**config.mk**
```make
export PLATFORM = ihp-sg13g2
export DESIGN_NAME = bcd_scan_display_flat
export DESIGN_NICKNAME = d
export VERILOG_FILES = /design/src/rtl/bcd_scan_display_if.sv /design/src/rtl/bcd_scan_display.sv /design/src/flat_wrapper.sv
export SDC_FILE = /design/constraint.sdc
export NUM_CORES = 1
export LEC_CHECK = 0
export BUFFER_PORTS_ARGS = -buffer_cell sg13g2_buf_2
export CORE_AREA = 25 25 138 141
export CTS_BUF_LIST = sg13g2_buf_8
export CTS_CLUSTER_DIAMETER = 60
export DETAILED_ROUTE_END_ITERATION = 10
export DIE_AREA = 0 0 163 166
export GPL_ROUTABILITY_DRIVEN = 0
export PLACE_DENSITY = 0.76
export RECOVER_POWER = 25
export SKIP_LAST_GASP = 1
export SLEW_MARGIN = 25
export SYNTH_ARGS = -nofsm -noshare
export SYNTH_HDL_FRONTEND = slang
export SYNTH_SLANG_ARGS = --single-unit
```
**constraint.sdc**
```tcl
create_clock -name clk -period 3.5 [get_ports clk]
set_input_delay 0 -clock clk [delete_from_list [all_inputs] [get_ports clk]]
set_output_delay 0 -clock clk [all_outputs]
set_load 0.01 [all_outputs]
```
**src/rtl/bcd_scan_display_if.sv**
```systemverilog
// Digit-source / display bus for bcd_scan_display: BCD digits and load request in,
// scanned segment/anode drive and status pulses out.
interface bcd_scan_display_if;
   logic [3:0] D5, D4, D3, D2, D1;
   logic       load;
   logic       blank_lz;
   logic [6:0] seg;
   logic [4:0] an;
   logic       load_ack;
   logic       frame_done;

   modport master (
      output D5, D4, D3, D2, D1, load, blank_lz,
      input  seg, an, load_ack, frame_done
   );

   modport slave (
      input  D5, D4, D3, D2, D1, load, blank_lz,
      output seg, an, load_ack, frame_done
   );
endinterface

```
**src/rtl/bcd_scan_display.sv**
```systemverilog
// Five-digit multiplexed 7-segment driver: staging/shadow digit buffers swapped only at
// frame wrap, per-digit divider, decode with blank/dash codes and leading-zero suppression.
module bcd_scan_display #(
   parameter int unsigned SCAN_DIV = 1000
) (
   input logic              clk,
   input logic              rst_n,
   bcd_scan_display_if.slave bus
);

   localparam logic [15:0] TERM = 16'(SCAN_DIV - 1);

   logic [4:0][3:0] r_staging;
   logic [4:0][3:0] r_shadow;
   logic            r_pending;
   logic [15:0]     r_cnt;
   logic [2:0]      r_idx;
   logic [6:0]      r_seg;
   logic [4:0]      r_an;
   logic            r_load_ack;
   logic            r_frame_done;

   logic [4:0][3:0] w_din;
   logic            w_term;
   logic            w_wrap;
   logic [4:0]      w_lz_mask;
   logic [3:0]      w_digit;
   logic [6:0]      w_seg_next;

   function automatic logic [6:0] seg_decode(input logic [3:0] v);
      case (v)
         4'd0:    seg_decode = 7'h3F;
         4'd1:    seg_decode = 7'h06;
         4'd2:    seg_decode = 7'h5B;
         4'd3:    seg_decode = 7'h4F;
         4'd4:    seg_decode = 7'h66;
         4'd5:    seg_decode = 7'h6D;
         4'd6:    seg_decode = 7'h7D;
         4'd7:    seg_decode = 7'h07;
         4'd8:    seg_decode = 7'h7F;
         4'd9:    seg_decode = 7'h6F;
         4'hF:    seg_decode = 7'h00;
         default: seg_decode = 7'h40;
      endcase
   endfunction

   // Walk down from D5: zeros are suppressed while everything above is zero or blank;
   // any shown value (1..9 or dash) ends suppression. D1 is never masked.
   function automatic logic [4:0] lz_mask(input logic [4:0][3:0] d);
      logic sup;
      lz_mask = 5'b00000;
      sup     = 1'b1;
      for (int k = 4; k >= 1; k--) begin
         if (sup && d[k] == 4'd0)
            lz_mask[k] = 1'b1;
         else if (d[k] != 4'hF)
            sup = 1'b0;
      end
   endfunction

   assign w_din      = {bus.D5, bus.D4, bus.D3, bus.D2, bus.D1};
   assign w_term     = (r_cnt == TERM);
   assign w_wrap     = w_term && (r_idx == 3'd4);
   assign w_lz_mask  = lz_mask(r_shadow);
   assign w_digit    = r_shadow[r_idx];
   assign w_seg_next = (bus.blank_lz && w_lz_mask[r_idx]) ? 7'h00 : seg_decode(w_digit);

   always_ff @(posedge clk) begin
      if (!rst_n) begin
         r_staging    <= {5{4'hF}};
         r_shadow     <= {5{4'hF}};
         r_pending    <= 1'b0;
         r_cnt        <= 16'd0;
         r_idx        <= 3'd0;
         r_seg        <= 7'h00;
         r_an         <= 5'b00001;
         r_load_ack   <= 1'b0;
         r_frame_done <= 1'b0;
      end else begin
         // Outputs reflect the pre-edge index/shadow, so an and seg always move together.
         r_seg        <= w_seg_next;
         r_an         <= 5'b00001 << r_idx;
         r_frame_done <= w_wrap;
         r_load_ack   <= w_wrap && (r_pending || bus.load);

         if (w_term) begin
            r_cnt <= 16'd0;
            r_idx <= (r_idx == 3'd4) ? 3'd0 : r_idx + 3'd1;
         end else begin
            r_cnt <= r_cnt + 16'd1;
         end

         // A load landing on the wrap edge bypasses staging and wins over an older pending set.
         if (w_wrap && bus.load) begin
            r_shadow  <= w_din;
            r_pending <= 1'b0;
         end else if (w_wrap && r_pending) begin
            r_shadow  <= r_staging;
            r_pending <= 1'b0;
         end else if (bus.load) begin
            r_staging <= w_din;
            r_pending <= 1'b1;
         end
      end
   end

   assign bus.seg        = r_seg;
   assign bus.an         = r_an;
   assign bus.load_ack   = r_load_ack;
   assign bus.frame_done = r_frame_done;

endmodule

```
**src/flat_wrapper.sv**
```systemverilog
// flat-port wrapper written by rule: the top's interface ports become plain ports
module bcd_scan_display_flat 
#(
   parameter int unsigned SCAN_DIV = 1000
)
  (clk, rst_n, bus_D5, bus_D4, bus_D3, bus_D2, bus_D1, bus_load, bus_blank_lz, bus_seg, bus_an, bus_load_ack, bus_frame_done);
  bcd_scan_display_if bus_i ();
  input logic clk;
  input logic rst_n;
  input wire logic [$bits(bus_i.D5)-1:0] bus_D5;
  input wire logic [$bits(bus_i.D4)-1:0] bus_D4;
  input wire logic [$bits(bus_i.D3)-1:0] bus_D3;
  input wire logic [$bits(bus_i.D2)-1:0] bus_D2;
  input wire logic [$bits(bus_i.D1)-1:0] bus_D1;
  input wire logic [$bits(bus_i.load)-1:0] bus_load;
  input wire logic [$bits(bus_i.blank_lz)-1:0] bus_blank_lz;
  output wire logic [$bits(bus_i.seg)-1:0] bus_seg;
  output wire logic [$bits(bus_i.an)-1:0] bus_an;
  output wire logic [$bits(bus_i.load_ack)-1:0] bus_load_ack;
  output wire logic [$bits(bus_i.frame_done)-1:0] bus_frame_done;
  assign bus_i.D5 = bus_D5;
  assign bus_i.D4 = bus_D4;
  assign bus_i.D3 = bus_D3;
  assign bus_i.D2 = bus_D2;
  assign bus_i.D1 = bus_D1;
  assign bus_i.load = bus_load;
  assign bus_i.blank_lz = bus_blank_lz;
  assign bus_seg = bus_i.seg;
  assign bus_an = bus_i.an;
  assign bus_load_ack = bus_i.load_ack;
  assign bus_frame_done = bus_i.frame_done;
  bcd_scan_display #(.SCAN_DIV(SCAN_DIV)) u_core (.clk(clk), .rst_n(rst_n), .bus(bus_i));
endmodule
```
==> results of run 1 <==
==> final cells by class <==
class | instances | area share
Sequential cell | 74 | 0.4309
Clock inverter | 6 | 0.003882
Inverter | 7 | 0.004529
Tie cell | 74 | 0.06383
Clock buffer | 17 | 0.04766
Multi-Input combinational cell | 297 | 0.3528
Timing Repair Buffer | 80 | 0.09640
==> routing by layer <==
| layer | vias up | part of all wire |
|---|---|---|
| Metal5 | - | 0 |
| Metal4 | 0 | 0.028 |
| Metal3 | 74 | 0.44 |
| Metal2 | 1438 | 0.54 |
| Metal1 | 1718 | - |
==> path summary, 6_finish.rpt <==
check                                          start                   end  slack, ps  cells after the start
worst max-delay path                 u_core.r_cnt[5]    u_core.r_shadow[3]       1690                      7
worst min-delay path                        bus_load   u_core.bus.load_ack        110                      4
worst max register to register       u_core.r_cnt[5]    u_core.r_shadow[3]       1690                      7
worst min register to register  u_core.r_staging[11]  u_core.r_staging[11]        310                      2
==> registers in the layout (all words and copies together) (netlist names) <==
name	count
u_core.bus.an	5
u_core.bus.frame_done	1
u_core.bus.load_ack	1
u_core.bus.seg	7
u_core.r_cnt	16
u_core.r_idx	3
u_core.r_pending	1
u_core.r_shadow	20
u_core.r_staging	20
==> cell usage in the layout, fill, tap and decap left out, drive strengths merged, types with 2 or more instances in the layout <==
cell type and instances:
dfrbpq 74, a21oi 24, and2 10, nor3 7, nor4 11, a22oi 28, inv 13, dlygate4sd3 21
nand2 79, nand3 29, mux2 15, a221oi 7, xnor2 7, nand4 12, and4 6, o21ai 9
or2 2, buf 76, nor2 23, nor2b 5, a21o 2, nand2b 7, xor2 9, tiehi 74
and3 3
==> through the flow <==
stage	util	worst slack, ps	power (mW)
2_1_floorplan	-	2263	1.159
3_3_place_gp	0.6026	1816	1.178
3_5_place_dp	0.6026	1762	1.180
4_1_cts	0.6635	1705	1.788
5_1_grt	0.6605	1509	1.835
6_report	0.6605	1686	1.776
==> cells by family after synthesis <==
kind of cell	share of synthesized area
AND/OR/NAND/NOR	0.2549
multiplexers	0.03978
AO/OA/AOI/OAI	0.1067
flip-flops	0.5299
buffers and inverters	0.03368
XOR/XNOR	0.03395
other	0.001061
==> where the power goes <==
| group | internal, mW | switching, mW |
|---|---|---|
| registers | 1.11 | 0.00695 |
| logic | 0.0306 | 0.0374 |
| clock network | 0.358 | 0.230 |
==> worst min-delay path: stages <==
cell and delay [ps]:
buf_2 90, or2_1 120, nand2_1 60, nor3_1 40
==> what timing repair did <==
action / 4_1_cts / 5_1_grt
setup buffers: 0 / 0
hold buffers: 21 / 0
endpoints found under the hold margin: 34 / 0
==> run metrics, run 1 <==
status complete, but fails checks; failing checks fanout limit; Synth Cell Area 0.006842 sq mm; top post-synthesis cells by area dfrbpq_1, nand2_1, a22oi_1, mux2_1, nand3_1; largest net degree at the start of global routing 17; CP Max Fanout 8; core region area 0.01274 sq mm; initial antenna violation count 0; GRT overflow 0; dpl cells 511; Cell Chain, Critical Path nand4_1 -> nor4_1 -> and4_1 -> buf_1 -> buf_1 -> a22oi_1 -> nand2_1; cells after synthesis 400; Hold WS 108.0 ps; TritonCTS Sinks 74; Register Area 0.003625 sq mm; Yosys reg bits 74; nets@finish 575; Multi-input gate area 0.002968 sq mm; Fin Setup TNS 0 ps; crit path kind reg2reg; Tightest Pin Transition 367.6 ps; CP top delay family simple AND/OR/NAND/NOR gates; Metal2 Resource Use GR 0.1621; Final Max Tran Viols 0; Overall Global Routing Usage 0.06334; global-route track usage on Metal3 0.09723; crit-path max cell delay 360 ps; Final HPWL DP 9004 um; row count 30; die span in x 163 um; ANT cells 0; most frequent CP cell buf_1; post-route ant nets 0; Final Hold Viols 0; Setup-failing EPs final 0; dominant cell type by area after synthesis dfrbpq_1; RSZ-0062 raised after global routing false; Seq/Total Area, Yosys 0.5299; vias in the first global route 3253; Metal3 Wirelength 5299 um; initial DRC count 242; I/O Buffers 37; clk buf depth 2; Top FF cell, synth dfrbpq_1; Tmin final 1814 ps; die area 0.02706 sq mm; cts bufs inserted 17; DP Area 0.007675 sq mm; Worst-Skew Late Latency 230 ps; num tapcells 0; drc violations 0; Final Cycle Share 0.5184; Metal4 wire length 335 um; Commonest cells post-synth nand2_1, dfrbpq_1, nand3_1; Ports 38; PwrDens 211.1 mW/mm^2; global-route wire length before repair 19840 um; Area Growth Syn to Fin 22.96%; worst vdd ir 0.002701 V; Worst Path Buf+Inv 2; initial core utilization 0.5372; CP required 3610 ps; routed length on Metal2 6488 um; YS warnings 1; Synth top area share 0.5299; post-cts resize count 0; crit end category flip-flop; fmax 551.1 MHz; WP data arrival 1920 ps; via count 3230; final clock skew 6.137 ps; Avg Inst Size Synth 17.11 sq um; max-fanout violation count 1; count leader, synth nand2_1; max-cap viol count 0; startpoint types flip-flop; final non-filler cell total 555; Min-Delay Path Class in2reg; CTS Root Cell buf_8; DR WL/cell 21.84 um; Routed WL 12120 um; detail-routed via count per cell 5.820; Die Y 166 um; CP max stage cell nor4_1; Max-slew headroom 0.8534; grt Metal4 use 0.0004908; H-tree Lvls 4; leakage dissipation 318.3 nW; Initial DRT Pass Iterations 4; count of different cell masters after synthesis 33; Clock transition at path regs 30 ps; share of cells above drive strength 1 0.08108; CTS tree built; final instance area 0.008413 sq mm; FILL cells 625; gr busiest metal Metal2
Power figures use the tool's default switching activity.
==> run 2, diff against run 1 <==
--- a/config.mk
+++ b/config.mk
@@ -5,12 +5,13 @@
 export SDC_FILE = /design/constraint.sdc
 export NUM_CORES = 1
 export LEC_CHECK = 0
+export ABC_AREA = 1
 export BUFFER_PORTS_ARGS = -buffer_cell sg13g2_buf_2
-export CORE_AREA = 25 25 138 141
+export CORE_AREA = 25 25 137 140
 export CTS_BUF_LIST = sg13g2_buf_8
 export CTS_CLUSTER_DIAMETER = 60
 export DETAILED_ROUTE_END_ITERATION = 10
-export DIE_AREA = 0 0 163 166
+export DIE_AREA = 0 0 162 165
 export GPL_ROUTABILITY_DRIVEN = 0
 export PLACE_DENSITY = 0.76
 export RECOVER_POWER = 25
==> constraint.sdc (replaced) <==
create_clock -name clk -period 1.8 [get_ports clk]
set_input_delay 0 -clock clk [delete_from_list [all_inputs] [get_ports clk]]
set_output_delay 0 -clock clk [all_outputs]
set_load 0.01 [all_outputs]
==> run 2 against run 1 <==
  * The run still ends with fanout limit unresolved
  * Total power rose by 93%
  * Combinational power increased by 98%
  * Clock skew decreased by 3.0 ps
  * Synthesized cell count up 12%
  * Worst hold slack got worse by 96 ps
  * Critical path type unchanged
==> run metrics, run 2 <==
status complete, but fails checks; failing checks fanout limit; CTS tree built; post-route ant nets 0 (unchanged); GRT overflow 0 (unchanged); row count 30 (unchanged); fin util 0.6611 (about the same); cts bufs inserted 17 (unchanged); initial DRC count 173 (-29%); Worst-Skew Late Latency 230 ps (about the same); Initial DRT Pass Iterations 4 (unchanged); final clock skew 3.096 ps (-3.041 ps); Setup Fix Bufs, Post-CTS 0 (unchanged); Metal4 wire length 539 um (+61%); worst vdd ir 0.006141 V (+130%); max-fanout violation count 1 (unchanged); I/O Buffers 37 (unchanged); routed length on Metal2 6251 um (-3.7%); num tapcells 0 (unchanged); YS warnings 1 (unchanged); nets@finish 630 (+9.6%); initial antenna violation count 0 (unchanged); Synth Cell Area 0.006695 sq mm (-2.1%); Final Cycle Share 0.8364 (+0.3180); Area Growth Syn to Fin 24.69%; crit-path max cell delay 200 ps (-160 ps); CP max stage cell dfrbpq_1; Synth top area share 0.5415 (+0.01155); TritonCTS Sinks 74 (unchanged); Setup-failing EPs final 0 (unchanged); Tightest Pin Transition 332.6 ps (-34.96 ps); Avg Inst Size Synth 15.01 sq um (-12%); share of cells above drive strength 1 0.07705 (-0.004032); Ports 38 (unchanged); Die Y 165 um (-0.60%); cells after synthesis 446 (+12%); count leader, synth dfrbpq_1; Hold Buf Count CTS 20 (-4.8%); top post-synthesis cells by area dfrbpq_1, o21ai_1, a21oi_1, nand2_1, nor2_1; Clock transition at path regs 30 ps (about the same); global-route wire length before repair 19480 um (-1.8%); detail-routed via count per cell 5.426 (-6.8%); clk buf depth 2 (unchanged); CTS Root Cell buf_8; initial core utilization 0.5302 (-0.007007); Commonest cells post-synth dfrbpq_1, o21ai_1, nand2_1; die area 0.02673 sq mm (-1.2%); Final HPWL DP 9096 um (+1.0%); Metal3 Wirelength 4789 um (-9.6%); die span in x 162 um (-0.61%); ANT cells 0 (unchanged); CP required 1900 ps (-1710 ps); Top FF cell, synth dfrbpq_1; Yosys reg bits 74 (unchanged); leakage dissipation 308.0 nW (-3.2%); DP Worst Slack 317.5 ps (-1444 ps); most frequent CP cell buf_1; vias in the first global route 3385 (+4.1%); Final Max Tran Viols 0 (unchanged); post-cts resize count 0 (unchanged); RSZ-0062 raised after global routing false; Min-Delay Path Class in2reg; CP top delay family buffers and inverters; CP Max Fanout 8 (unchanged); Largest regs u_core.r_shadow (20), u_core.r_staging (20), u_core.r_cnt (16); dominant cell type by area after synthesis dfrbpq_1; Seq/Total Area, Yosys 0.5415 (+0.01155); Tmin final 1506 ps (-308.9 ps); most frequent cells in the layout dfrbpq_1, tiehi, o21ai_1; DR WL/cell 18.99 um (-13%); startpoint types flip-flop; max-cap viol count 0 (unchanged); WP data arrival 1610 ps (-310 ps); Max-slew headroom 0.8673 (+0.01394); Final Hold Viols 0 (unchanged); core region area 0.01263 sq mm (-0.85%); setup ws final 294.5 ps (-1391 ps); fmax 664.2 MHz (+21%); crit end category flip-flop; Hold WS 12.06 ps (-95.95 ps); via count 3310 (+2.5%); largest net degree at the start of global routing 17 (unchanged); R2R Setup Slk 290 ps (-1390 ps); Fin Setup TNS 0 ps (unchanged); Overall Global Routing Usage 0.06425 (+0.0009123); Cell Chain, Critical Path nor2_1 -> inv_1 -> nor2_2 -> inv_1 -> buf_1 -> buf_1 -> buf_1 -> nor4_1 -> o21ai_1; Routed WL 11580 um (-4.5%); H-tree Lvls 4 (unchanged); Worst Path Buf+Inv 5 (+3); drc violations 0 (unchanged); crit path kind reg2reg; PwrDens 411.4 mW/mm^2 (+95%); count of different cell masters after synthesis 24 (-27%)
-- run 2: layer usage --
metal,vias to the layer above,GRT usage,share of wire
Metal1,1800,-,-
Metal2,1440,0.1740,0.54
Metal3,70,0.09188,0.41
Metal4,0,0.001912,0.047
Metal5,-,0,0
-- run 2: cell type report --
type | instances | area [sq um]
Inverter | 51 | 283.0
Multi-Input combinational cell | 299 | 2600
Fill cell | 665 | 4280
Clock inverter | 6 | 32.66
Timing Repair Buffer | 89 | 869.1
Sequential cell | 74 | 3625
Clock buffer | 17 | 401.0
Tie cell | 74 | 537.1
-- run 2: worst reg2reg max path: cells and delay by family, from the launching register on --
| family | cells | stage delay [ps] |
|---|---|---|
| DFF | 1 | 200 |
| AOI/OAI and AO/OA | 1 | 110 |
| buffers and inverters | 5 | 590 |
| and+or+nand+nor | 3 | 470 |
-- run 2: cells by family (layout without fill, tap and decap cells) --
kind of cell    Yosys count  in the layout  share of synthesized area
compound gates          113            113                     0.1536
xor+xnor                  1              1                   0.002168
buf+inv                  72            163                    0.06856
flops                    74             74                     0.5415
other cells               1             74                   0.001084
simple gates            185            185                     0.2331
-- run 2: per-stage QoR --
| stage | power, mW | cell area (sq um) | std cells |
|---|---|---|---|
| after floorplan | 2.252 | 7225 | 519 |
| final | 3.434 | 8348 | 610 |
| after CTS | 3.463 | 8379 | 610 |
| after global placement | 2.290 | 7619 | 567 |
| after detailed placement | 2.295 | 7619 | 567 |
| after global routing | 3.553 | 8348 | 610 |
-- run 2: worst paths after layout --
path                                       from                  end  cells after the start
worst max-delay path            u_core.r_idx[0]   u_core.r_shadow[6]                      9
worst min register to register  u_core.r_cnt[4]      u_core.r_cnt[4]                      2
worst max register to register  u_core.r_idx[0]   u_core.r_shadow[6]                      9
worst min-delay path                  bus_D2[1]  u_core.r_staging[5]                      3
-- run 2: where the power goes --
group          switching, mW  total [mW]  internal (mW)
clock                  0.431        1.13          0.696
combinational         0.0798       0.135         0.0554
sequential            0.0113        2.17           2.16
==> run 3, diff against run 2 <==
--- a/config.mk
+++ b/config.mk
@@ -7,13 +7,13 @@
 export LEC_CHECK = 0
 export ABC_AREA = 1
 export BUFFER_PORTS_ARGS = -buffer_cell sg13g2_buf_2
-export CORE_AREA = 25 25 137 140
+export CORE_AREA = 25 25 138 141
 export CTS_BUF_LIST = sg13g2_buf_8
 export CTS_CLUSTER_DIAMETER = 60
 export DETAILED_ROUTE_END_ITERATION = 10
-export DIE_AREA = 0 0 162 165
+export DIE_AREA = 0 0 163 166
 export GPL_ROUTABILITY_DRIVEN = 0
-export PLACE_DENSITY = 0.76
+export PLACE_DENSITY = 0.78
 export RECOVER_POWER = 25
 export SKIP_LAST_GASP = 1
 export SLEW_MARGIN = 25
==> constraint.sdc (replaced) <==
create_clock -name clk -period 1.22 [get_ports clk]
set_input_delay 0 -clock clk [delete_from_list [all_inputs] [get_ports clk]]
set_output_delay 0 -clock clk [all_outputs]
set_load 0.01 [all_outputs]
==> run 3 against run 2 <==
  * The flow finishes with violations (fanout limit, setup timing)
  * Die area is 1.2% higher
  * Worst hold slack worse by 11 ps
  * Critical path depth is 1 lower
  * Largest cell class unchanged
  * Sequential power is 48% higher
  * Non-clock buffer count is 51 higher
==> run metrics, run 3 (synthesis gave the netlist of run 2 again) <==
largest net degree at the start of global routing 17 (unchanged); num tapcells 0 (unchanged); Metal4 wire length 562 um (+4.3%); Tmin final 1234 ps (-271.2 ps); Setup-failing EPs final 2 (+2); crit-path max cell delay 200 ps (about the same); CP Max Fanout 6 (-2); Overall Global Routing Usage 0.06709 (+0.002831); sequential share of power 0.624 (-0.009); die span in x 163 um (+0.62%); CP required 1320 ps (-580 ps); core region area 0.01274 sq mm (+0.86%); Int Power 4.346 mW (+49%); Worst-Skew Late Latency 220 ps (about the same); clk buf depth 2 (unchanged); Metal3 Wirelength 5206 um (+8.7%); Initial DRT Pass Iterations 4 (unchanged); Tightest Pin Transition 246.6 ps (-86.06 ps); Gate power share 0.053 (+0.014); TritonCTS Sinks 74 (unchanged); routed length on Metal2 7791 um (+25%); Final Cycle Share 1.012 (+0.1753); Clock transition at path regs 30 ps (about the same); crit path kind reg2reg; cts bufs inserted 17 (unchanged); share of cells above drive strength 1 0.2148 (+0.1378); row count 30 (unchanged); status complete, but fails checks; failing checks fanout limit, setup timing; CP max stage cell nor4_1; clock share of power 0.323 (-0.005); CTS tree built; total chip power 5.141 mW (+50%); CP top delay family simple AND/OR/NAND/NOR gates; setup ws final -14.30 ps (-308.8 ps); die area 0.02706 sq mm (+1.2%); most common cell after layout, fill and taps aside tiehi; max-fanout violation count 1 (unchanged); WP data arrival 1330 ps (-280 ps); DR WL/cell 20.53 um (+8.1%); Area Growth Syn to Fin 39.00%; vias in the first global route 3600 (+6.4%); most frequent CP cell nand3_1; Worst Path Buf+Inv 2 (-3); max-cap viol count 0 (unchanged); post-route ant nets 0 (unchanged); Net Sw Frac 0.1545 (+0.002521); Final Max Tran Viols 0 (unchanged); final clock skew 3.716 ps (+0.6197 ps); worst vdd ir 0.009060 V (+48%); initial DRC count 308 (+78%); crit end category flip-flop; H-tree Lvls 4 (unchanged); detail-routed via count per cell 5.419 (-0.13%); drc violations 0 (unchanged); Max-slew headroom 0.9017 (+0.03432); via count 3582 (+8.2%); Final Hold Viols 0 (unchanged); RSZ-0062 raised after global routing true; grt Metal4 use 0.0003272 (-0.001584); most frequent cells in the layout tiehi, dfrbpq_1, o21ai_1, buf_1, inv_1; Cell Chain, Critical Path nor2_2 -> nand3_1 -> nor2b_1 -> nand3_1 -> buf_2 -> buf_1 -> nor4_1 -> o21ai_1; Largest regs u_core.r_shadow (20), u_core.r_staging (20), u_core.r_cnt (16); switching pwr 794.4 uW (+52%); fin util 0.7306 (+0.06956); startpoint types flip-flop; initial core utilization 0.5256 (-0.004531); Die Y 166 um (+0.61%); global-route track usage on Metal3 0.09620 (+0.004311); PwrDens 552.4 mW/mm^2 (+34%); CTS Root Cell buf_8; initial antenna violation count 0 (unchanged); fmax 810.2 MHz (+22%); Metal2 Resource Use GR 0.1805 (+0.006499); Min-Delay Path Class in2reg; Ports 38 (unchanged); Final HPWL DP 9576 um (+5.3%); ANT cells 0 (unchanged); I/O Buffers 37 (unchanged); Routed WL 13570 um (+17%); nets@finish 681 (+8.1%); gr busiest metal Metal2; leakage dissipation 285.4 nW (-7.3%); GRT overflow 0 (unchanged); global-route wire length before repair 21210 um (+8.9%)
==> run 3: metal layers <==
metal / share of wire / vias up
Metal1: - / 1915
Metal2: 0.57 / 1574
Metal3: 0.38 / 91
Metal4: 0.041 / 2
Metal5: 0.00088 / -
==> run 3: cell type report <==
cell class	count	area (sq um)
Clock inverter	6	32.66
Inverter	51	295.7
Tie cell	74	537.1
Sequential cell	74	3636
Timing Repair Buffer	140	1577
Multi-Input combinational cell	299	2827
Fill cell	559	3431
Clock buffer	17	401.0
==> run 3: metrics by stage <==
stage | instances | area [sq um] | hold WS (ps) | setup TNS [ps] | setup WS (ps)
after floorplan | 519 | 7225 | 65.36 | 0 | 67.32
after global placement | 602 | 7945 | 190.7 | 0 | 8.848
after detailed placement | 602 | 7945 | 214.2 | -357.1 | -43.25
after CTS | 646 | 8742 | 0.6196 | 0 | 5.701
after global routing | 661 | 9306 | 1.950 | -3705 | -134.1
final | 661 | 9306 | 0.6616 | -15.18 | -14.30
==> run 3: power groups by stage <==
stage | clock network (mW) | registers (mW) | logic (mW)
2_1_floorplan | 0 | 3.23 | 0.0965
3_3_place_gp | 0 | 3.23 | 0.159
3_5_place_dp | 0 | 3.23 | 0.164
4_1_cts | 1.70 | 3.20 | 0.205
5_1_grt | 1.81 | 3.21 | 0.298
6_report | 1.66 | 3.21 | 0.272
==> run 3: worst paths after layout <==
| kind | startpoint | end | slack, ps | cells past startpoint |
|---|---|---|---|---|
| max | u_core.r_cnt[12] | u_core.r_shadow[5] | -10 | 8 |
| min | bus_D5[1] | u_core.r_staging[17] | 0.7 | 3 |
| max reg2reg | u_core.r_cnt[12] | u_core.r_shadow[5] | -10 | 8 |
| min reg2reg | u_core.r_staging[2] | u_core.r_staging[2] | 300 | 2 |
==> run 3: worst min-delay path: stages <==
cell and delay (ps):
buf_2 70, a21oi_2 70, o21ai_1 50
==> run 3: timing repair <==
item / CTS / global route
endpoints found under the setup margin: 21 / 64
hold buffers: 20 / 0
gates cloned: 0 / 0
pin swaps: 2 / 23
setup buffers: 1 / 17
resized for setup: 9 / 86
hold endpoints to repair: 23 / 0
